This run uses the ASAP7 PDK with modified .lib files. The gates' delay, capacitance and power values were changed, so the results differ from those of the original ASAP7. The other PDK files (.lef, .gds, wire RC) are unchanged.

`src/rtl/adc_spi_pkg.sv`:
```
// Shared types and constants for the MCP3002-class SPI sampler.
package adc_spi_pkg;

   typedef enum logic [1:0] {
      StIdle,
      StSetup,
      StShift,
      StHold
   } state_t;

   localparam int unsigned FRAME_BITS     = 16;
   localparam int unsigned CMD_BITS       = 4;
   localparam int unsigned DATA_FIRST_BIT = 6;
   localparam int unsigned DATA_WIDTH     = 10;

   // Command word sent MSB first: start, single-ended, channel, MSB-first format.
   function automatic logic [CMD_BITS-1:0] build_cmd(input logic ch);
      return {1'b1, 1'b1, ch, 1'b1};
   endfunction

endpackage

```
`src/rtl/adc_spi_sampler_if.sv`:
```
// ADC pin bundle plus the sample output bus toward the echo processor.
interface adc_spi_sampler_if;
   import adc_spi_pkg::*;

   logic                  adc_cs_n;
   logic                  adc_sck;
   logic                  adc_mosi;
   logic                  adc_miso;
   logic [DATA_WIDTH-1:0] data_out;
   logic                  data_valid;
   logic                  busy;

   modport master (
      output adc_cs_n,
      output adc_sck,
      output adc_mosi,
      input  adc_miso,
      output data_out,
      output data_valid,
      output busy
   );

   modport slave (
      input  adc_cs_n,
      input  adc_sck,
      input  adc_mosi,
      output adc_miso,
      input  data_out,
      input  data_valid,
      input  busy
   );

endinterface

```
`src/rtl/spi_half_tick.sv`:
```
// Emits a one-cycle strobe every CLK_DIV cycles while enabled; clears when disabled.
module spi_half_tick #(
   parameter int unsigned CLK_DIV = 25
) (
   input  logic sysclk,
   input  logic rst_n,
   input  logic enable,
   output logic strobe
);

   localparam int unsigned CW = $clog2(CLK_DIV);

   logic [CW-1:0] cnt_q, cnt_d;

   // Strobe on the last count of each half period and restart the count.
   always_comb begin
      strobe = enable && (cnt_q == CW'(CLK_DIV - 1));
      cnt_d  = cnt_q;
      if (!enable || strobe) begin
         cnt_d = '0;
      end else begin
         cnt_d = cnt_q + CW'(1);
      end
   end

   // Half-period counter register.
   always_ff @(posedge sysclk or negedge rst_n) begin
      if (!rst_n) begin
         cnt_q <= '0;
      end else begin
         cnt_q <= cnt_d;
      end
   end

endmodule

```
`src/rtl/adc_spi_sampler.sv`:
```
// Periodic single-conversion SPI master for an MCP3002-class 10-bit ADC.
module adc_spi_sampler
   import adc_spi_pkg::*;
#(
   parameter int unsigned CLK_DIV       = 25,
   parameter int unsigned SAMPLE_PERIOD = 5000
) (
   input  logic                sysclk,
   input  logic                rst_n,
   input  logic                en,
   input  logic                ch_sel,
   adc_spi_sampler_if.master   bus
);

   localparam int unsigned TW = $clog2(SAMPLE_PERIOD);

   if (CLK_DIV < 4) begin : g_bad_div
      $error("CLK_DIV must be at least 4");
   end
   if (SAMPLE_PERIOD < 33 * CLK_DIV + 2) begin : g_bad_period
      $error("SAMPLE_PERIOD shorter than one full frame");
   end

   state_t                state_q, state_d;
   logic [TW-1:0]         timer_q, timer_d;
   logic                  miso_meta_q, miso_sync_q;
   logic                  cs_n_q, cs_n_d;
   logic                  sck_q, sck_d;
   logic [CMD_BITS-1:0]   cmd_q, cmd_d;
   logic [4:0]            edge_q, edge_d;
   logic [DATA_WIDTH-1:0] word_q, word_d;
   logic [DATA_WIDTH-1:0] data_q, data_d;
   logic                  valid_q, valid_d;
   logic                  tick;
   logic                  start;
   logic                  half_tick;
   logic [3:0]            bit_idx;

   assign tick    = (timer_q == TW'(SAMPLE_PERIOD - 1));
   assign start   = tick && en && (state_q == StIdle);
   // Even edge numbers are rising edges, so edge/2 is the SCK period index k.
   assign bit_idx = edge_q[4:1];

   spi_half_tick #(
      .CLK_DIV (CLK_DIV)
   ) u_half_tick (
      .sysclk (sysclk),
      .rst_n  (rst_n),
      .enable (state_q != StIdle),
      .strobe (half_tick)
   );

   // Free-running sample timer, independent of en.
   always_comb begin
      timer_d = tick ? '0 : timer_q + TW'(1);
   end

   // Frame sequencing, SCK/MOSI generation and MISO assembly.
   always_comb begin
      state_d = state_q;
      cs_n_d  = cs_n_q;
      sck_d   = sck_q;
      cmd_d   = cmd_q;
      edge_d  = edge_q;
      word_d  = word_q;
      data_d  = data_q;
      valid_d = valid_q;
      unique case (state_q)
         StIdle: begin
            if (start) begin
               state_d = StSetup;
               cs_n_d  = 1'b0;
               valid_d = 1'b0;
               // Command bit 0 goes out immediately; mosi is cmd_q MSB.
               cmd_d   = build_cmd(ch_sel);
            end
         end
         StSetup: begin
            if (half_tick) begin
               state_d = StShift;
               sck_d   = 1'b1;
               edge_d  = '0;
            end
         end
         StShift: begin
            if (half_tick) begin
               if (sck_q) begin
                  // End of a high phase: sample MISO, drop SCK, advance MOSI.
                  if (bit_idx >= 4'(DATA_FIRST_BIT)) begin
                     word_d[4'(FRAME_BITS - 1) - bit_idx] = miso_sync_q;
                  end
                  sck_d = 1'b0;
                  cmd_d = {cmd_q[CMD_BITS-2:0], 1'b0};
                  if (edge_q == 5'(2 * FRAME_BITS - 2)) begin
                     state_d = StHold;
                     data_d  = word_d;
                     valid_d = 1'b1;
                  end else begin
                     edge_d = edge_q + 5'd1;
                  end
               end else begin
                  sck_d  = 1'b1;
                  edge_d = edge_q + 5'd1;
               end
            end
         end
         StHold: begin
            if (half_tick) begin
               state_d = StIdle;
               cs_n_d  = 1'b1;
            end
         end
         default: state_d = StIdle;
      endcase
   end

   // State and datapath registers; reset aborts any frame in progress.
   always_ff @(posedge sysclk or negedge rst_n) begin
      if (!rst_n) begin
         state_q     <= StIdle;
         timer_q     <= '0;
         miso_meta_q <= 1'b0;
         miso_sync_q <= 1'b0;
         cs_n_q      <= 1'b1;
         sck_q       <= 1'b0;
         cmd_q       <= '0;
         edge_q      <= '0;
         word_q      <= '0;
         data_q      <= '0;
         valid_q     <= 1'b0;
      end else begin
         state_q     <= state_d;
         timer_q     <= timer_d;
         miso_meta_q <= bus.adc_miso;
         miso_sync_q <= miso_meta_q;
         cs_n_q      <= cs_n_d;
         sck_q       <= sck_d;
         cmd_q       <= cmd_d;
         edge_q      <= edge_d;
         word_q      <= word_d;
         data_q      <= data_d;
         valid_q     <= valid_d;
      end
   end

   assign bus.adc_cs_n   = cs_n_q;
   assign bus.adc_sck    = sck_q;
   assign bus.adc_mosi   = cmd_q[CMD_BITS-1];
   assign bus.data_out   = data_q;
   assign bus.data_valid = valid_q;
   assign bus.busy       = ~cs_n_q;

endmodule

```
`src/flat_wrapper.sv`:
```
// flat-port wrapper written by rule: the top's interface ports become plain ports
module adc_spi_sampler_flat import adc_spi_pkg::*;
#(
   parameter int unsigned CLK_DIV       = 25,
   parameter int unsigned SAMPLE_PERIOD = 5000
)
  (sysclk, rst_n, en, ch_sel, bus_adc_cs_n, bus_adc_sck, bus_adc_mosi, bus_adc_miso, bus_data_out, bus_data_valid, bus_busy);
  adc_spi_sampler_if bus_i ();
  input  logic sysclk;
  input  logic rst_n;
  input  logic en;
  input  logic ch_sel;
  output wire logic [$bits(bus_i.adc_cs_n)-1:0] bus_adc_cs_n;
  output wire logic [$bits(bus_i.adc_sck)-1:0] bus_adc_sck;
  output wire logic [$bits(bus_i.adc_mosi)-1:0] bus_adc_mosi;
  input wire logic [$bits(bus_i.adc_miso)-1:0] bus_adc_miso;
  output wire logic [$bits(bus_i.data_out)-1:0] bus_data_out;
  output wire logic [$bits(bus_i.data_valid)-1:0] bus_data_valid;
  output wire logic [$bits(bus_i.busy)-1:0] bus_busy;
  assign bus_adc_cs_n = bus_i.adc_cs_n;
  assign bus_adc_sck = bus_i.adc_sck;
  assign bus_adc_mosi = bus_i.adc_mosi;
  assign bus_i.adc_miso = bus_adc_miso;
  assign bus_data_out = bus_i.data_out;
  assign bus_data_valid = bus_i.data_valid;
  assign bus_busy = bus_i.busy;
  adc_spi_sampler #(.CLK_DIV(CLK_DIV), .SAMPLE_PERIOD(SAMPLE_PERIOD)) u_core (.sysclk(sysclk), .rst_n(rst_n), .en(en), .ch_sel(ch_sel), .bus(bus_i));
endmodule
```
`config.mk`:
```
export PLATFORM = asap7
export DESIGN_NAME = adc_spi_sampler_flat
export DESIGN_NICKNAME = d
export VERILOG_FILES = /design/src/rtl/adc_spi_pkg.sv /design/src/rtl/adc_spi_sampler_if.sv /design/src/rtl/spi_half_tick.sv /design/src/rtl/adc_spi_sampler.sv /design/src/flat_wrapper.sv
export SDC_FILE = /design/constraint.sdc
export NUM_CORES = 1
export LEC_CHECK = 0
export ABC_AREA = 1
export BC_NLDM_LIB_FILES = /design/modified/asap7sc7p5t_AO_RVT_FF_nldm_211120.lib /design/modified/asap7sc7p5t_INVBUF_RVT_FF_nldm_220122.lib /design/modified/asap7sc7p5t_OA_RVT_FF_nldm_211120.lib /design/modified/asap7sc7p5t_SIMPLE_RVT_FF_nldm_211120.lib /design/modified/asap7sc7p5t_SEQ_RVT_FF_nldm_220123.lib
export BUFFER_PORTS_ARGS = -buffer_cell BUFx3_ASAP7_75t_R
export CAP_MARGIN = 30
export CORE_MARGIN = 0.75
export CORE_UTILIZATION = 52
export CORNER = BC
export CTS_BUF_LIST = BUFx2_ASAP7_75t_R
export CTS_CLUSTER_SIZE = 14
export DETAILED_ROUTE_END_ITERATION = 10
export PLACE_DENSITY = 0.72
export SYNTH_ARGS = -nofsm -noshare
export SYNTH_HDL_FRONTEND = slang
export SYNTH_HIERARCHICAL = 1
export SYNTH_MINIMUM_KEEP_SIZE = 0
export SYNTH_SLANG_ARGS = --single-unit
```
`constraint.sdc`:
```
# times in ps, capacitances in fF
create_clock -name sysclk -period 335 [get_ports sysclk]
set_input_delay 33.5 -clock sysclk [delete_from_list [all_inputs] [get_ports sysclk]]
set_output_delay 33.5 -clock sysclk [all_outputs]
set_load 2 [all_outputs]
```
`asap7_excerpts/config.mk`:
```
# Some lines of asap7/config.mk
# A value set with ?= is a default, which the design's own settings replace.
export DONT_USE_CELLS          = *x1p*_ASAP7* *xp*_ASAP7*
export DONT_USE_CELLS          += SDF* ICG*
export IO_PLACER_H             ?= M4
export IO_PLACER_V             ?= M5
export PLACE_DENSITY ?= 0.60
export MIN_ROUTING_LAYER       ?= M2
export MIN_CLK_ROUTING_LAYER   ?= M4
export MAX_ROUTING_LAYER       ?= M7
```
`asap7_excerpts/tech.lef`:
```
# Some lines of asap7/lef/asap7_tech_1x_201209.lef
LAYER M2
  TYPE ROUTING ;
  DIRECTION HORIZONTAL ;
  WIDTH 0.018 ;
  PITCH 0.045 0.036 ;
END M2
LAYER M3
  TYPE ROUTING ;
  DIRECTION VERTICAL ;
  PITCH 0.036 ;
  WIDTH 0.018 ;
END M3
LAYER M4
  TYPE ROUTING ;
  DIRECTION HORIZONTAL ;
  PITCH 0.048 ;
  WIDTH 0.024 ;
END M4
LAYER M5
  TYPE ROUTING ;
  DIRECTION VERTICAL ;
  PITCH 0.048 ;
  WIDTH 0.024 ;
END M5
LAYER M6
  TYPE ROUTING ;
  DIRECTION HORIZONTAL ;
  PITCH 0.064 ;
  WIDTH 0.032 ;
END M6
LAYER M7
  TYPE ROUTING ;
  DIRECTION VERTICAL ;
  PITCH 0.064 ;
  WIDTH 0.032 ;
  TYPE ROUTING ;
  DIRECTION VERTICAL ;
END M7
# Some lines of asap7/lef/asap7sc7p5t_28_R_1x_220121a.lef
SITE asap7sc7p5t
  CLASS CORE ;
  SIZE 0.054 BY 0.270 ;
END asap7sc7p5t
```
`asap7_excerpts/setRC.tcl`:
```
# Some lines of asap7/setRC.tcl
# kohm/um and fF/um, for estimates until the routed wires are extracted.
set_layer_rc -layer M2 -resistance 4.62311E-02 -capacitance 1.84542E-01
set_layer_rc -layer M3 -resistance 3.63251E-02 -capacitance 1.53955E-01
set_layer_rc -layer M4 -resistance 2.03083E-02 -capacitance 1.89434E-01
set_layer_rc -layer M5 -resistance 1.93005E-02 -capacitance 1.71593E-01
set_layer_rc -layer M6 -resistance 1.18619E-02 -capacitance 1.76146E-01
set_layer_rc -layer M7 -resistance 1.25311E-02 -capacitance 1.47030E-01
set_wire_rc -signal -resistance 3.23151E-02 -capacitance 1.73323E-01
set_wire_rc -clock -resistance 5.13971E-02 -capacitance 1.44549E-01
```
`asap7_excerpts/modified/cells.lib`:
```
/* Modified .lib (not the original ASAP7 values) */
/* Excerpt of the modified library that the flow read. Cells: for some kinds of gate, the type with
   the most instances after synthesis (run 1). Some cells of the worst setup path after layout (run
   1) are included. Delay tables are given for some arcs of that path, cut to the rows and columns
   near its slews and loads. Of an arc's conditions, only those that set its delay on the path are
   kept. The other tables are samples, cut to their first index points. All files have the units and
   conditions of the first. Everything else is left out. */
/* /design/modified/asap7sc7p5t_AO_RVT_FF_nldm_211120.lib (modified) */
library (asap7sc7p5t_AO_RVT_FF_nldm_211120) {
  delay_model : table_lookup;
  capacitive_load_unit (1,ff);
  leakage_power_unit : "1pW";
  time_unit : "1ps";
  voltage_unit : "1V";
  nom_voltage : 0.77;
  lu_table_template (delay_template_7x7_x1) {
    variable_1 : input_net_transition;
    variable_2 : total_output_net_capacitance;
  }
  cell (AO21x1_ASAP7_75t_R) {
    area : 0.08748;
    leakage_power () {
      value : 72.1733;
    }
    pin (Y) {
      direction : output;
      function : "(A1 * A2) + (B)";
      max_capacitance : 46.08;
      timing () {
        related_pin : "B";
        timing_sense : positive_unate;
        timing_type : combinational;
        when : "(!A1 * A2)";
        cell_rise (delay_template_7x7_x1) {
          index_1 ("40, 80");
          index_2 ("1.44, 2.88");
          values ( \
            "17.2486, 20.8527", \
            "20.5443, 24.195" \
          );
        }
      }
    }
    pin (A1) {
      direction : input;
      capacitance : 0.892812;
      rise_capacitance : 0.892812;
      fall_capacitance : 0.8807;
    }
    pin (A2) {
      direction : input;
      capacitance : 0.913209;
      rise_capacitance : 0.913209;
      fall_capacitance : 0.912961;
    }
    pin (B) {
      direction : input;
      capacitance : 0.913627;
      rise_capacitance : 0.902618;
      fall_capacitance : 0.913627;
    }
  }
}
/* /design/modified/asap7sc7p5t_INVBUF_RVT_FF_nldm_220122.lib (modified) */
library (asap7sc7p5t_INVBUF_RVT_FF_nldm_211120) {
  lu_table_template (delay_template_7x7_x1) {
    variable_1 : input_net_transition;
    variable_2 : total_output_net_capacitance;
  }
  cell (BUFx2_ASAP7_75t_R) {
    area : 0.0729;
    leakage_power () {
      value : 60.885;
    }
    pin (Y) {
      direction : output;
      function : "A";
      max_capacitance : 92.16;
      timing () {
        related_pin : "A";
        timing_sense : positive_unate;
        timing_type : combinational;
        cell_rise (delay_template_7x7_x1) {
          index_1 ("5, 10");
          index_2 ("1.44, 2.88, 5.76");
          values ( \
            "15.3996, 18.175, 23.0963", \
            "17.25, 20.0183, 24.9426" \
          );
        }
      }
    }
    pin (A) {
      direction : input;
      capacitance : 0.577042;
      rise_capacitance : 0.577042;
      fall_capacitance : 0.576706;
    }
  }
  cell (INVx1_ASAP7_75t_R) {
    area : 0.04374;
    leakage_power () {
      value : 17.6127;
    }
    pin (Y) {
      direction : output;
      function : "!A";
      max_capacitance : 46.08;
      timing () {
        related_pin : "A";
        timing_sense : negative_unate;
        timing_type : combinational;
        cell_fall (delay_template_7x7_x1) {
          index_1 ("10, 20, 40, 80");
          index_2 ("0.72, 1.44, 2.88, 5.76");
          values ( \
            "6.14685, 8.25418, 11.8245, 18.6936", \
            "7.73906, 10.5666, 14.9333, 22.0992", \
            "9.72506, 13.5374, 19.4421, 28.3399", \
            "12.0703, 17.186, 24.9818, 37.052" \
          );
        }
      }
    }
    pin (A) {
      direction : input;
      capacitance : 0.950365;
      rise_capacitance : 0.950312;
      fall_capacitance : 0.950365;
    }
  }
}
/* /design/modified/asap7sc7p5t_OA_RVT_FF_nldm_211120.lib (modified) */
library (asap7sc7p5t_OA_RVT_FF_nldm_211120) {
  lu_table_template (delay_template_7x7_x1) {
    variable_1 : input_net_transition;
    variable_2 : total_output_net_capacitance;
  }
  power_lut_template (power_template_7x7_x1) {
    variable_1 : input_transition_time;
    variable_2 : total_output_net_capacitance;
  }
  cell (OAI21x1_ASAP7_75t_R) {
    area : 0.11664;
    leakage_power () {
      value : 61.355;
    }
    pin (Y) {
      direction : output;
      function : "(!A1 * !A2) + (!B)";
      max_capacitance : 46.08;
      timing () {
        related_pin : "A2";
        timing_sense : negative_unate;
        timing_type : combinational;
        cell_rise (delay_template_7x7_x1) {
          index_1 ("20, 40, 80");
          index_2 ("0.72, 1.44");
          values ( \
            "10.0912, 12.1579", \
            "12.6061, 15.1299", \
            "16.366, 19.4922" \
          );
        }
      }
      internal_power () {
        related_pin : "B";
        when : "(!A1 * A2)";
        rise_power (power_template_7x7_x1) {
          index_1 ("5, 10, 20");
          index_2 ("0.72, 1.44, 2.88");
          values ( \
            "0.381081, 0.38845, 0.398698", \
            "0.372253, 0.3767, 0.386095", \
            "0.372359, 0.375733, 0.379249" \
          );
        }
      }
    }
    pin (A1) {
      direction : input;
      capacitance : 1.38792;
      rise_capacitance : 1.38792;
      fall_capacitance : 1.37191;
    }
    pin (A2) {
      direction : input;
      capacitance : 1.20839;
      rise_capacitance : 1.20692;
      fall_capacitance : 1.20839;
    }
    pin (B) {
      direction : input;
      capacitance : 1.54436;
      rise_capacitance : 1.54366;
      fall_capacitance : 1.54436;
    }
  }
}
/* /design/modified/asap7sc7p5t_SIMPLE_RVT_FF_nldm_211120.lib (modified) */
library (asap7sc7p5t_SIMPLE_RVT_FF_nldm_250407) {
  lu_table_template (delay_template_7x7) {
    variable_1 : input_net_transition;
    variable_2 : total_output_net_capacitance;
  }
  power_lut_template (power_template_7x7) {
    variable_1 : input_transition_time;
    variable_2 : total_output_net_capacitance;
  }
  cell (AND2x2_ASAP7_75t_R) {
    area : 0.08748;
    pin (Y) {
      direction : output;
      function : "(A * B)";
      max_capacitance : 92.16;
      timing () {
        related_pin : "B";
        timing_sense : positive_unate;
        timing_type : combinational;
        cell_rise (delay_template_7x7) {
          index_1 ("40, 80");
          index_2 ("11.52, 23.04");
          values ( \
            "53.5529, 75.6747", \
            "60.2256, 82.4283" \
          );
        }
      }
    }
    pin (A) {
      direction : input;
      capacitance : 0.593803;
      rise_capacitance : 0.593803;
      fall_capacitance : 0.581948;
    }
    pin (B) {
      direction : input;
      capacitance : 0.605862;
      rise_capacitance : 0.604946;
      fall_capacitance : 0.605862;
    }
  }
  cell (AND3x1_ASAP7_75t_R) {
    area : 0.08748;
    cell_leakage_power : 39.979;
    leakage_power () {
      value : 39.979;
    }
    pin (Y) {
      direction : output;
      function : "(A * B * C)";
      max_capacitance : 46.08;
    }
    pin (A) {
      direction : input;
      capacitance : 0.685988;
      rise_capacitance : 0.685043;
      fall_capacitance : 0.685988;
    }
    pin (B) {
      direction : input;
      capacitance : 0.643069;
      rise_capacitance : 0.643069;
      fall_capacitance : 0.63134;
    }
    pin (C) {
      direction : input;
      capacitance : 0.677688;
      rise_capacitance : 0.677688;
      fall_capacitance : 0.665152;
    }
  }
  cell (NAND2x1_ASAP7_75t_R) {
    area : 0.08748;
    cell_leakage_power : 48.195;
    leakage_power () {
      value : 48.195;
    }
    pin (Y) {
      direction : output;
      function : "(!A) + (!B)";
      max_capacitance : 46.08;
      timing () {
        related_pin : "B";
        timing_sense : negative_unate;
        timing_type : combinational;
        cell_rise (delay_template_7x7) {
          index_1 ("20, 40, 80");
          index_2 ("2.88, 5.76, 11.52");
          values ( \
            "15.8836, 23.0169, 37.0755", \
            "20.975, 29.3356, 43.4727", \
            "28.2295, 39.2965, 56.1833" \
          );
        }
      }
    }
    pin (A) {
      direction : input;
      capacitance : 1.41346;
      rise_capacitance : 1.41346;
      fall_capacitance : 1.36936;
    }
    pin (B) {
      direction : input;
      capacitance : 1.41552;
      rise_capacitance : 1.41341;
      fall_capacitance : 1.41552;
    }
  }
  cell (NOR2x1_ASAP7_75t_R) {
    area : 0.08748;
    cell_leakage_power : 32.111;
    leakage_power () {
      value : 32.111;
    }
    pin (Y) {
      direction : output;
      function : "(!A * !B)";
      max_capacitance : 46.08;
      timing () {
        related_pin : "A";
        timing_sense : negative_unate;
        timing_type : combinational;
        cell_rise (delay_template_7x7) {
          index_1 ("10, 20");
          index_2 ("2.88, 5.76");
          values ( \
            "11.7524, 18.0535", \
            "13.7799, 20.1399" \
          );
        }
      }
      internal_power () {
        related_pin : "B";
        rise_power (power_template_7x7) {
          index_1 ("5, 10");
          index_2 ("0.72, 1.44");
          values ( \
            "0.850854, 0.870518", \
            "0.828992, 0.845299" \
          );
        }
      }
    }
    pin (A) {
      direction : input;
      capacitance : 1.38359;
      rise_capacitance : 1.33699;
      fall_capacitance : 1.38359;
    }
    pin (B) {
      direction : input;
      capacitance : 1.40232;
      rise_capacitance : 1.40232;
      fall_capacitance : 1.39983;
    }
  }
  cell (OR4x1_ASAP7_75t_R) {
    area : 0.10206;
    cell_leakage_power : 38.2425;
    leakage_power () {
      value : 38.2425;
    }
    pin (Y) {
      direction : output;
      function : "(A) + (B) + (C) + (D)";
      max_capacitance : 46.08;
      timing () {
        related_pin : "A";
        timing_sense : positive_unate;
        timing_type : combinational;
        cell_rise (delay_template_7x7) {
          index_1 ("5, 10, 20");
          index_2 ("0.72, 1.44");
          values ( \
            "11.7808, 14.2133", \
            "13.4641, 15.8995", \
            "15.7845, 18.2684" \
          );
        }
      }
    }
    pin (A) {
      direction : input;
      capacitance : 0.84744;
      rise_capacitance : 0.84744;
      fall_capacitance : 0.84544;
    }
    pin (B) {
      direction : input;
      capacitance : 0.791602;
      rise_capacitance : 0.776766;
      fall_capacitance : 0.791602;
    }
    pin (C) {
      direction : input;
      capacitance : 0.789911;
      rise_capacitance : 0.773569;
      fall_capacitance : 0.789911;
    }
    pin (D) {
      direction : input;
      capacitance : 0.813271;
      rise_capacitance : 0.795504;
      fall_capacitance : 0.813271;
    }
  }
  cell (TIEHIx1_ASAP7_75t_R) {
    area : 0.04374;
    cell_leakage_power : 0.527556;
    leakage_power () {
      value : 0.527556;
    }
    pin (H) {
      direction : output;
      function : "1";
    }
  }
  cell (XOR2x2_ASAP7_75t_R) {
    area : 0.16038;
    cell_leakage_power : 77.2828;
    leakage_power () {
      value : 77.2828;
    }
    pin (Y) {
      direction : output;
      function : "(A * !B) + (!A * B)";
      max_capacitance : 92.16;
      timing () {
        related_pin : "A";
        timing_sense : non_unate;
        timing_type : combinational;
        cell_rise (delay_template_7x7) {
          index_1 ("5, 10, 20");
          index_2 ("1.44, 2.88");
          values ( \
            "25.1139, 27.9245", \
            "26.7091, 29.5243", \
            "29.4835, 32.3011" \
          );
        }
      }
    }
    pin (A) {
      direction : input;
      capacitance : 0.955993;
      rise_capacitance : 0.88197;
      fall_capacitance : 0.955993;
    }
    pin (B) {
      direction : input;
      capacitance : 1.03847;
      rise_capacitance : 1.03847;
      fall_capacitance : 1.03219;
    }
  }
}
/* /design/modified/asap7sc7p5t_SEQ_RVT_FF_nldm_220123.lib (modified) */
library (asap7sc7p5t_SEQ_RVT_FF_nldm_220123) {
  lu_table_template (delay_template_7x7) {
    variable_1 : input_net_transition;
    variable_2 : total_output_net_capacitance;
  }
  power_lut_template (passive_power_template_7x1) {
    variable_1 : input_transition_time;
  }
  cell (DFFASRHQNx1_ASAP7_75t_R) {
    area : 0.37908;
    leakage_power () {
      value : 101.056;
    }
    pin (QN) {
      direction : output;
      function : "IQN";
      max_capacitance : 46.08;
      timing () {
        related_pin : "CLK";
        timing_sense : non_unate;
        timing_type : rising_edge;
        cell_fall (delay_template_7x7) {
          index_1 ("20, 40, 80");
          index_2 ("2.88, 5.76, 11.52, 23.04");
          values ( \
            "49.5661, 58.9081, 73.9746, 100.847", \
            "53.5796, 62.9291, 78.0049, 104.91", \
            "58.926, 68.2713, 83.3632, 110.284" \
          );
        }
      }
    }
    pin (CLK) {
      direction : input;
      capacitance : 0.633972;
      rise_capacitance : 0.633972;
      fall_capacitance : 0.633727;
      internal_power () {
        when : "(!D * !RESETN * !SETN * !QN)";
        rise_power (passive_power_template_7x1) {
          index_1 ("5, 10");
          values ( \
            "0.304395, 0.299991" \
          );
        }
      }
    }
    pin (D) {
      direction : input;
      capacitance : 0.785521;
      rise_capacitance : 0.785521;
      fall_capacitance : 0.781844;
    }
    pin (RESETN) {
      direction : input;
      capacitance : 1.01167;
      rise_capacitance : 1.01167;
      fall_capacitance : 1.00838;
    }
    pin (SETN) {
      direction : input;
      capacitance : 1.46722;
      rise_capacitance : 1.46426;
      fall_capacitance : 1.46722;
    }
    ff (IQN,IQNN) {
      clear : "!SETN";
      clocked_on : "CLK";
      next_state : "!D";
      preset : "!RESETN";
    }
  }
}
```
# results with the modified .lib
* Word level (Yosys, flattened, before mapping)
Index checks and enable logic that the tools add are counted.
** Storage, ports and cells
- Output and inout bits :: 15
- Flip-flop bits (word level) :: 54
** Operators by class
- Magnitude comparators :: 3
- Bitwise logic cells :: 1
- Mux-type cells :: 32
- Add/subtract/negate cells :: 4
- Equal/unequal tests :: 13
- Reductions and logical operators :: 19
** Operators by type and width (number)
- $mux W5 :: 5
- $add A13 B1 Y13 const B :: 1
- $eq A13 B13 Y1 const B :: 1
- $mux W13 :: 1
- $mux W2 :: 6
- $mux W4 :: 3
- $ne A2 B1 Y1 const B :: 6
- $reduce_and A4 Y1 :: 3
- $add A5 B1 Y5 const B :: 2
- $bwmux W10 :: 1
- $eq A5 B5 Y1 const B :: 2
- $mux W10 :: 1
- $pmux W5 S2 :: 1
- $reduce_and A3 Y1 :: 3
- $mux W1 :: 8
- $pmux W2 S4 :: 1
- $pmux W4 S2 :: 1
- $reduce_bool A2 Y1 :: 4
- $pmux W1 S2 :: 3
- $reduce_and A6 Y1 :: 1
- $lt A4 B5 Y1 const B :: 1
- $reduce_and A5 Y1 :: 1
- $demux W1 S4 :: 1
- $eq A2 B2 Y1 const B :: 2
- other kinds (10) :: 13

* Logic depth before layout (Yosys ltp)
Gate-level depths: netlist (run 1).
- Word-level depth :: 7
- Gate-level depth with buffers :: 11
- Gate-level depth less buffers :: 10

* By module
The synthesis (run 1) kept the hierarchy.
** Modules (own cells, without submodules)
- adc_spi_sampler :: cells each 275, area an instance 38.958 um^2, instances 1
- spi_half_tick :: cells each 28, area an instance 4.126 um^2, instances 1

* Worst setup path after synthesis (run 1)
No wires, ideal clock.
- Path kind :: register to register
- Start point :: reg u_core.state_q[1]
- End point :: reg u_core.state_q[0]
- Path buffers :: 2
- Required time :: 320.2 ps
- Data arrival time :: 256.8 ps
- Setup slack :: 63.4 ps
- Library setup time :: 14.8 ps
- Clock period less this slack :: 271.6 ps
- Cell stages (with the launch flop) :: 11
- Cell sequence :: DFFASRHQNx1 BUFx4f NAND2x1 AND2x2 BUFx3 AO21x1 AND2x2 INVx1 NOR2x1 INVx1 OAI21x1
** On the way
- Word-level cells in the longest chain between the ends :: 4
** RTL lines
- start, declared :: line adc_spi_sampler.sv:24 : state_t state_q, state_d;
- start signal, assigned :: line adc_spi_sampler.sv:120 : state_q <= StIdle;
- start signal, assigned :: line adc_spi_sampler.sv:132 : state_q <= state_d;
- $reduce_bool A2 Y1 * :: line adc_spi_sampler.sv:49 : .enable (state_q != StIdle),
- $logic_and A1 B1 Y1 * :: line spi_half_tick.sv:17 : strobe = enable && (cnt_q == CW'(CLK_DIV - 1));
- net u_core.half_tick :: line adc_spi_sampler.sv:36 : logic half_tick;
- $ne A2 B1 Y1 (no line)
- $reduce_and A6 Y1 (no line) *
The timed path passes the listed nets; every way through them passes the cells marked *.
A chain may end at the register's enable or synchronous reset.

* Final worst setup path (run 1)
- Start point :: reg u_core.state_q[0]
- End point :: reg u_core.cmd_q[2]
** On the way
- Word-level cells in the longest chain between the ends :: 4
** RTL lines
- $reduce_bool A2 Y1 :: line adc_spi_sampler.sv:49
- $logic_and A1 B1 Y1 :: line spi_half_tick.sv:17
- net u_core.half_tick :: line adc_spi_sampler.sv:36
- $ne A2 B1 Y1 (no line)
- $reduce_and A4 Y1 (no line)
- end signal, assigned :: line adc_spi_sampler.sv:138 : cmd_q <= cmd_d;
- end, declared :: line adc_spi_sampler.sv:29 : logic [CMD_BITS-1:0] cmd_q, cmd_d;
The timed path passes the listed nets, and every way through them passes these cells.

* The excerpt's cells in the synthesized netlist (run 1)
** Cells by type
- DFFASRHQNx1 :: number 54, area 20.470 um^2
- INVx1 :: number 51, area 2.231 um^2
- NOR2x1 :: number 42, area 3.674 um^2
- OAI21x1 :: number 26, area 3.033 um^2
- AO21x1 :: number 26, area 2.274 um^2
- NAND2x1 :: number 25, area 2.187 um^2
- AND3x1 :: number 8, area 0.700 um^2
- XOR2x2 :: number 6, area 0.962 um^2
- AND2x2 :: number 5, area 0.437 um^2
- BUFx2 :: number 4, area 0.292 um^2
- OR4x1 :: number 2, area 0.204 um^2
- TIEHIx1 :: number 2, area 0.087 um^2
- other types (20) :: number 52, area 6.532 um^2
- total :: number 303, area 43.084 um^2

* Slew, load and delay along the final worst setup path (run 1)
With extracted wires. A load is pins plus wire; the timer also models wire resistance, so a delay can differ from the table's value at that load.
** Launch
- Path kind :: register to register
- Clock arrival at the launching flip-flop :: 56.3 ps
** Arcs
- DFFASRHQNx1 :: pins CLK to QN, transitions rise to fall, input wire delay 0.0 ps, input transition 51.8 ps, fanout 5, load capacitance 8.17 fF, arc delay 70.5 ps, arrival at the output 126.8 ps
- NAND2x1 :: pins B to Y, transitions fall to rise, input wire delay 0.5 ps, input transition 52.6 ps, fanout 7, load capacitance 7.73 fF, arc delay 37.4 ps, arrival at the output 164.7 ps
- AND2x2 :: pins B to Y, transitions rise to rise, input wire delay 0.4 ps, input transition 53.6 ps, fanout 9, load capacitance 11.64 fF, arc delay 55.4 ps, arrival at the output 220.6 ps
- AO21x1 :: pins B to Y, transitions rise to rise, input wire delay 0.8 ps, input transition 57.7 ps, fanout 2, load capacitance 2.06 fF, arc delay 20.3 ps, arrival at the output 241.7 ps
- AND2x2 :: pins A to Y, transitions rise to rise, input wire delay 0.1 ps, input transition 14.9 ps, fanout 1, load capacitance 1.02 fF, arc delay 22.7 ps, arrival at the output 264.4 ps
- INVx1 :: pins A to Y, transitions rise to fall, input wire delay 0.0 ps, input transition 12.1 ps, fanout 2, load capacitance 2.22 fF, arc delay 10.7 ps, arrival at the output 275.2 ps
- NOR2x1 :: pins A to Y, transitions fall to rise, input wire delay 0.2 ps, input transition 14.6 ps, fanout 4, load capacitance 5.46 fF, arc delay 18.1 ps, arrival at the output 293.4 ps
- INVx1 :: pins A to Y, transitions rise to fall, input wire delay 0.5 ps, input transition 40.4 ps, fanout 2, load capacitance 2.54 fF, arc delay 18.0 ps, arrival at the output 312.0 ps
- OAI21x1 :: pins A2 to Y, transitions fall to rise, input wire delay 0.1 ps, input transition 23.0 ps, fanout 1, load capacitance 0.89 fF, arc delay 10.9 ps, arrival at the output 323.1 ps
** End of the path
- Data arrival time :: 323.1 ps
- Required time :: 381.9 ps
- Setup slack :: 58.7 ps

# results with the modified .lib
==> results of run 1 <==
power breakdown:
part	switching (mW)	internal (mW)
clock network	0.0992	0.0307
logic	0.0146	0.00252
registers	0.000550	0.128
cell usage after synthesis, drive strengths merged:
master,count,share of area (%)
AND2,5,1.0
DFFASRHQN,54,48
NAND2,27,5.8
AND3,9,1.9
INV,55,6.0
TIEHI,2,0.20
NOR2,45,9.5
OR4,2,0.47
XOR2,6,2.2
OAI21,26,7.0
OA21,13,3.1
AO21,30,6.2
AOI211,1,0.41
NOR3,8,3.0
AO22,2,0.64
BUF,8,2.1
OR2,1,0.20
NAND3,3,1.1
AOI21,4,1.1
OA211,2,0.54
worst paths after layout:
path | start | endpoint | slack [ps] | cells after the start
worst max register to register | u_core/state_q[0] | u_core/cmd_q[2] | 59 | 8
worst max-delay path | u_core/state_q[0] | u_core/cmd_q[2] | 59 | 8
min in group sysclk | ch_sel | u_core/cmd_q[1] | 4 | 4
worst min register to register | u_core/miso_meta_q | u_core/miso_sync_q | 27 | 1
max in group asynchronous | rst_n | u_core/bus.data_valid | 241 | 2
worst min-delay path | rst_n | u_core/bus.data_out[9] | -2 | 1
cell type report:
type                       count  area (um2)
clock buffer                   5      0.3645
clock inverter                 3      0.2333
fill                         475       31.71
inverter                      55       2.581
multi-input combinational    184       19.04
sequential                    54       20.47
tap                           66       1.925
tie                           54       2.362
timing repair buffer          25       2.143
sequential cells by signal (all words and copies together), names as in the netlist, 2 cells and up:
name and cells:
u_core/bus.data_out 10, u_core/u_half_tick/cnt_q 5, u_core/word_q 10, u_core/edge_q 5, u_core/timer_q 13, u_core/state_q 2
u_core/cmd_q 4
per-layer routing:
| layer | GRT usage, % | vias up | wire (um) |
|---|---|---|---|
| M1 | - | 1048 | - |
| M6 | 0 | 0 | 0 |
| M2 | 19.56 | 1533 | 270 |
| M3 | 15.03 | 107 | 318 |
| M7 | 0 | - | 0 |
| M4 | 1.889 | 11 | 46 |
| M5 | 1.739 | 0 | 9 |
per-stage QoR:
stage / std cells / hold slack [ps] / power, mW / cell area (um2)
5_1_grt: 446 / 0.7867 / 0.2855 / 49.12
3_5_place_dp: 435 / 32.49 / 0.1483 / 48.30
2_1_floorplan: 355 / 8.482 / 0.1404 / 45.36
3_3_place_gp: 435 / 32.12 / 0.1483 / 48.30
4_1_cts: 446 / 2.040 / 0.2778 / 49.12
6_report: 446 / -2.212 / 0.2758 / 49.12
cells by family (layout without fill, tap and decap cells):
logic type,Yosys count,count (layout),share of synthesized area (%)
AO/OA/AOI/OAI,78,78,19.02
XOR/XNOR,6,6,2.234
buffers and inverters,63,88,8.088
flip-flops,54,54,47.51
other,2,54,0.2030
AND/OR/NAND/NOR,100,100,22.94
timing repair:
action | in CTS | in global routing
hold buffers | 3 | 0
hold endpoints to repair | 1 | 0
endpoints found under the setup margin | 0 | 0
setup buffers | 0 | 0
==> out/metrics.cfg, run 1 <==
[worst_setup_path]
cpPeakStageDelay_ps = 71
cp-start-kind = flip-flop
setup.worst_path.class = reg2reg
crit_fanout = 9
worstPathArrival_ps = 323
worstPathRequired_ps = 382
path_cells = NAND2x1 > AND2x2 > AO21x1 > AND2x2 > INVx1 > NOR2x1 > INVx1 > OAI21x1
slowest_stage = DFFASRHQNx1
crit_buf_inv = 2
crit_path_end_kind = flip-flop
cp_top_family = simple AND/OR/NAND/NOR gates

[clock_tree]
h-tree-depth = 2
cts_tree = done
clk_latency_ps = 58
root_buffer = BUFx2
cts.sinks = 54
cts_buffers = 5
clock_path_buffers = 2
cts.repair.resized = 0
clk_pin_slew_ps = 54

[timing]
fin_crit_sh_pct = 82.47
worst_slack_ps = 58.72
min_period_ps = 276.3
hold_ws_ps = -2.212
slew_headroom_pct = 45.57
setup_viol = 0
finalSetupTns_ps = 0
finalHoldViolations = 2
clock_skew_ps = 7.324
timing.fmax_ghz = 3.620
rsz0062_at_grt = no
maxSlewViolCount = 0
tightest_slew_ps = 174.2

[final_layout]
drive_gt1_share_pct = 19.74
antenna_cells = 0
final_cell_mix = 54 x DFFASRHQNx1, 54 x TIEHIx1, 51 x INVx1, 42 x NOR2x1
nNetsFinal = 384
syn2layout_area_growth_pct = 14.01
utilization_pct = 60.77

[logic_synthesis]
syn_inst = 303
postSynthAreaPerCell_um2 = 0.1422
ys_ff_latch = 54
yosysUniqueCellTypes = 32
yosys_warnings = 34
ys_seq_area_share_pct = 47.51
synth_area_um2 = 43.08

[drt]
drtIter0Drc = 44
drt-pass1-iter-count = 3
vias_per_cell = 6.052
avgRoutedWirePerCell_um = 1.446
vias = 2699
antenna_left = 0
drc = 0
drt_wl_total_um = 645

[pwr]
pwr_density_cell_nw_per_um2 = 5615
p_leak_nw = 15.18
peakVddDrop_mv = 2.471

[placed_design]
port_buffers = 19
place_ws_ps = 64.73
hpwl_um = 486.6
place.gp.congestion = 0.5808

[floorplanning]
rows = 33
core_um2 = 80.83
num_io_pins = 20
dieArea_um2 = 112.4
initial_core_util_pct = 53.30
die_h_um = 10.60
dieWidth_um = 10.60

[hold_path]
min_path_type = in2async

[run_status]
violations = negative hold slack
run_status = finished with violations

[run]
cap_violations = 0

[global_routing]
grt_pass1_wl_um = 1134
overflow = 0
grt_max_degree = 50
grtUsageTotal_pct = 7.777
grt_pass1_vias = 2464

Power figures use the tool's default switching activity.
==> run 2: changes to the inputs <==
==> constraint.sdc (replaced) <==
# times in ps, capacitances in fF
create_clock -name sysclk -period 280 [get_ports sysclk]
set_input_delay 28 -clock sysclk [delete_from_list [all_inputs] [get_ports sysclk]]
set_output_delay 28 -clock sysclk [all_outputs]
set_load 2 [all_outputs]
# results with the modified .lib
==> run 2 against run 1 <==
Effect of this change:
- the run now ends clean
- sequential power increased by 19%
- setup slack got worse by 44 ps
- critical path depth increased by 1
- largest power group is now registers
- highest routed layer unchanged
==> out/metrics.cfg, run 2 (synthesis results as in run 1) <==
[final_layout]
final_cell_mix = 54 x DFFASRHQNx1, 54 x TIEHIx1, 51 x INVx1, 42 x NOR2x1  ; unchanged
nFillCells = 468  ; was 475
drive_gt1_share_pct = 20.98  ; was 19.74%
nNetsFinal = 390  ; was 384
regMostFlops = u_core/timer_q  ; unchanged
antenna_cells = 0  ; unchanged
syn2layout_area_growth_pct = 15.19  ; was 14.01%
largest_reg_flops = 13  ; unchanged
utilization_pct = 61.40  ; was 60.77%

[worst_setup_path]
startpoint = u_core/u_half_tick/cnt_q[0]  ; was u_core/state_q[0]
crit_path_end_kind = flip-flop  ; unchanged
crit_fanout = 9  ; unchanged
worstPathArrival_ps = 308  ; was 323 ps
r2r-start = u_core/u_half_tick/cnt_q[0]  ; was u_core/state_q[0]
setup.worst_path.class = reg2reg  ; unchanged
cp-start-kind = flip-flop  ; unchanged
worstPathRequired_ps = 323  ; was 382 ps

[floorplanning]
die_h_um = 10.60  ; unchanged
initial_core_util_pct = 53.30  ; unchanged
dieArea_um2 = 112.4  ; unchanged
core_um2 = 80.83  ; unchanged
dieWidth_um = 10.60  ; unchanged
rows = 33  ; unchanged
num_io_pins = 20  ; unchanged

[pwr]
share_comb_of_total_power_pct = 6.8  ; was 6.2%
pwr_density_cell_nw_per_um2 = 6663  ; was 5615 nW/um2
intPower_mw = 0.1945  ; was 0.1614 mW
clkPwrFrac_pct = 46.6  ; was 47.1%
p_seq_share_pct = 46.6  ; was 46.7%
p_total_mw = 0.3307  ; was 0.2758 mW
peakVddDrop_mv = 3.506  ; was 2.471 mV
p_leak_nw = 15.45  ; was 15.18 nW
netSwitchingPower_mw = 0.1362  ; was 0.1144 mW
swShare_pct = 41.19  ; was 41.48%

[timing]
setup_viol = 0  ; unchanged
fin_crit_sh_pct = 94.61  ; was 82.47%
maxSlewViolCount = 0  ; unchanged
timing.fmax_ghz = 3.775  ; was 3.620 GHz
tightest_slew_ps = 112.5  ; was 174.2 ps
min_period_ps = 264.9  ; was 276.3 ps
rsz0062_at_grt = no  ; unchanged
clock_skew_ps = 6.872  ; was 7.324 ps
slew_headroom_pct = 64.85  ; was 45.57%
finalHoldViolations = 0  ; was 2
finalSetupTns_ps = 0  ; unchanged

[placed_design]
hpwl_um = 480.1  ; was 486.6 um
port_buffers = 19  ; unchanged
place.gp.congestion = 0.5428  ; was 0.5808

[global_routing]
grt.busiest_layer = M2  ; unchanged
grt_util_m4_pct = 2.034  ; was 1.889%
grt_pass1_wl_um = 1114  ; was 1134 um
overflow = 0  ; unchanged
m3_usage_pct = 15.06  ; was 15.03%
grt_max_degree = 25  ; was 50
groute.layer.m2.usage_pct = 18.90  ; was 19.56%
grt_pass1_vias = 2430  ; was 2464
grtUsageTotal_pct = 7.665  ; was 7.777%

[drt]
wl_m4_um = 51  ; was 46 um
wl_m2_um = 256  ; was 270 um
vias = 2716  ; was 2699
drc = 0  ; unchanged
antenna_left = 0  ; unchanged
drtIter0Drc = 42  ; was 44
drt_wl_total_um = 634  ; was 645 um
drt-pass1-iter-count = 4  ; was 3
wl_m3_um = 317  ; was 318 um
vias_per_cell = 6.009  ; was 6.052
avgRoutedWirePerCell_um = 1.403  ; was 1.446 um

[clock_tree]
h-tree-depth = 2  ; unchanged
cts.repair.resized = 0  ; unchanged
cts.sinks = 54  ; unchanged
post-cts-setup-buffers = 0  ; unchanged
cts_buffers = 5  ; unchanged
clock_path_buffers = 2  ; unchanged
clk_latency_ps = 58  ; about the same
clk_pin_slew_ps = 53  ; was 54 ps
root_buffer = BUFx2  ; unchanged
cts_hold_buf = 8  ; was 3
cts_tree = done  ; unchanged

[hold_path]
hp-start = en
min_path_type = in2reg  ; was in2async

[run]
cap_violations = 0  ; unchanged

[run_status]
run_status = finished, final reports clean  ; was finished with violations

-- run 2: cell count changes in the layout (fill, tap and decap cells not counted) --
cell and delta:
BUFx2 +5, BUFx6f +1
-- run 2: metal layers --
layer  up-vias  part of all wire (%)
M1        1060                     -
M2        1528                    40
M3         115                    50
M4          13                   8.0
M5           0                   1.4
M6           0                     0
M7           -                     0
-- run 2: critical path, stage by stage, from the launching register on --
cell	delay [ps]
DFFASRHQNx1	63
NAND2x1	25
NOR2x1	11
AND2x2	42
AO21x1	24
AND2x2	24
INVx1	11
BUFx3	24
NOR3x1	13
OAI21x1	11
-- run 2: final timing paths --
path	to	slack (ps)	depth (start not counted)
max reg2reg	u_core/bus.data_valid	15	9
max in group asynchronous	u_core/word_q[2]	190	5
min reg2reg	u_core/miso_sync_q	31	1
min	u_core/cmd_q[0]	3	5
max	u_core/bus.data_valid	15	9
min in group asynchronous	u_core/cmd_q[0]	7	4
-- run 2: area by class of cell --
| cell class | count | area, um2 | area share, % |
|---|---|---|---|
| clock buffers | 5 | 0.3645 | 0.7344 |
| clock inverters | 3 | 0.2333 | 0.4700 |
| inverters | 55 | 2.581 | 5.200 |
| multi-input cells | 184 | 19.04 | 38.37 |
| flip-flops and latches | 54 | 20.47 | 41.25 |
| well taps | 66 | 1.925 | 3.878 |
| tie cells | 54 | 2.362 | 4.759 |
| repair buffers | 31 | 2.654 | 5.347 |
-- run 2: power groups by stage --
stage	logic, mW	registers [mW]	clock network [mW]
CTS	0.0223	0.154	0.156
detailed placement	0.0198	0.158	0
floorplan	0.0102	0.158	0
global route	0.0243	0.154	0.163
finish	0.0225	0.154	0.154
global placement	0.0198	0.158	0
-- run 2: through the flow --
| step | hold WS (ps) | setup slack (ps) | std cells | area (um2) |
|---|---|---|---|---|
| 2_1_floorplan | 2.982 | 8.412 | 355 | 45.36 |
| 3_3_place_gp | 30.75 | 29.38 | 436 | 48.45 |
| 3_5_place_dp | 30.88 | 25.50 | 436 | 48.45 |
| 4_1_cts | 2.619 | 15.11 | 452 | 49.63 |
| 5_1_grt | 2.316 | 6.587 | 452 | 49.63 |
| 6_report | 3.345 | 15.09 | 452 | 49.63 |
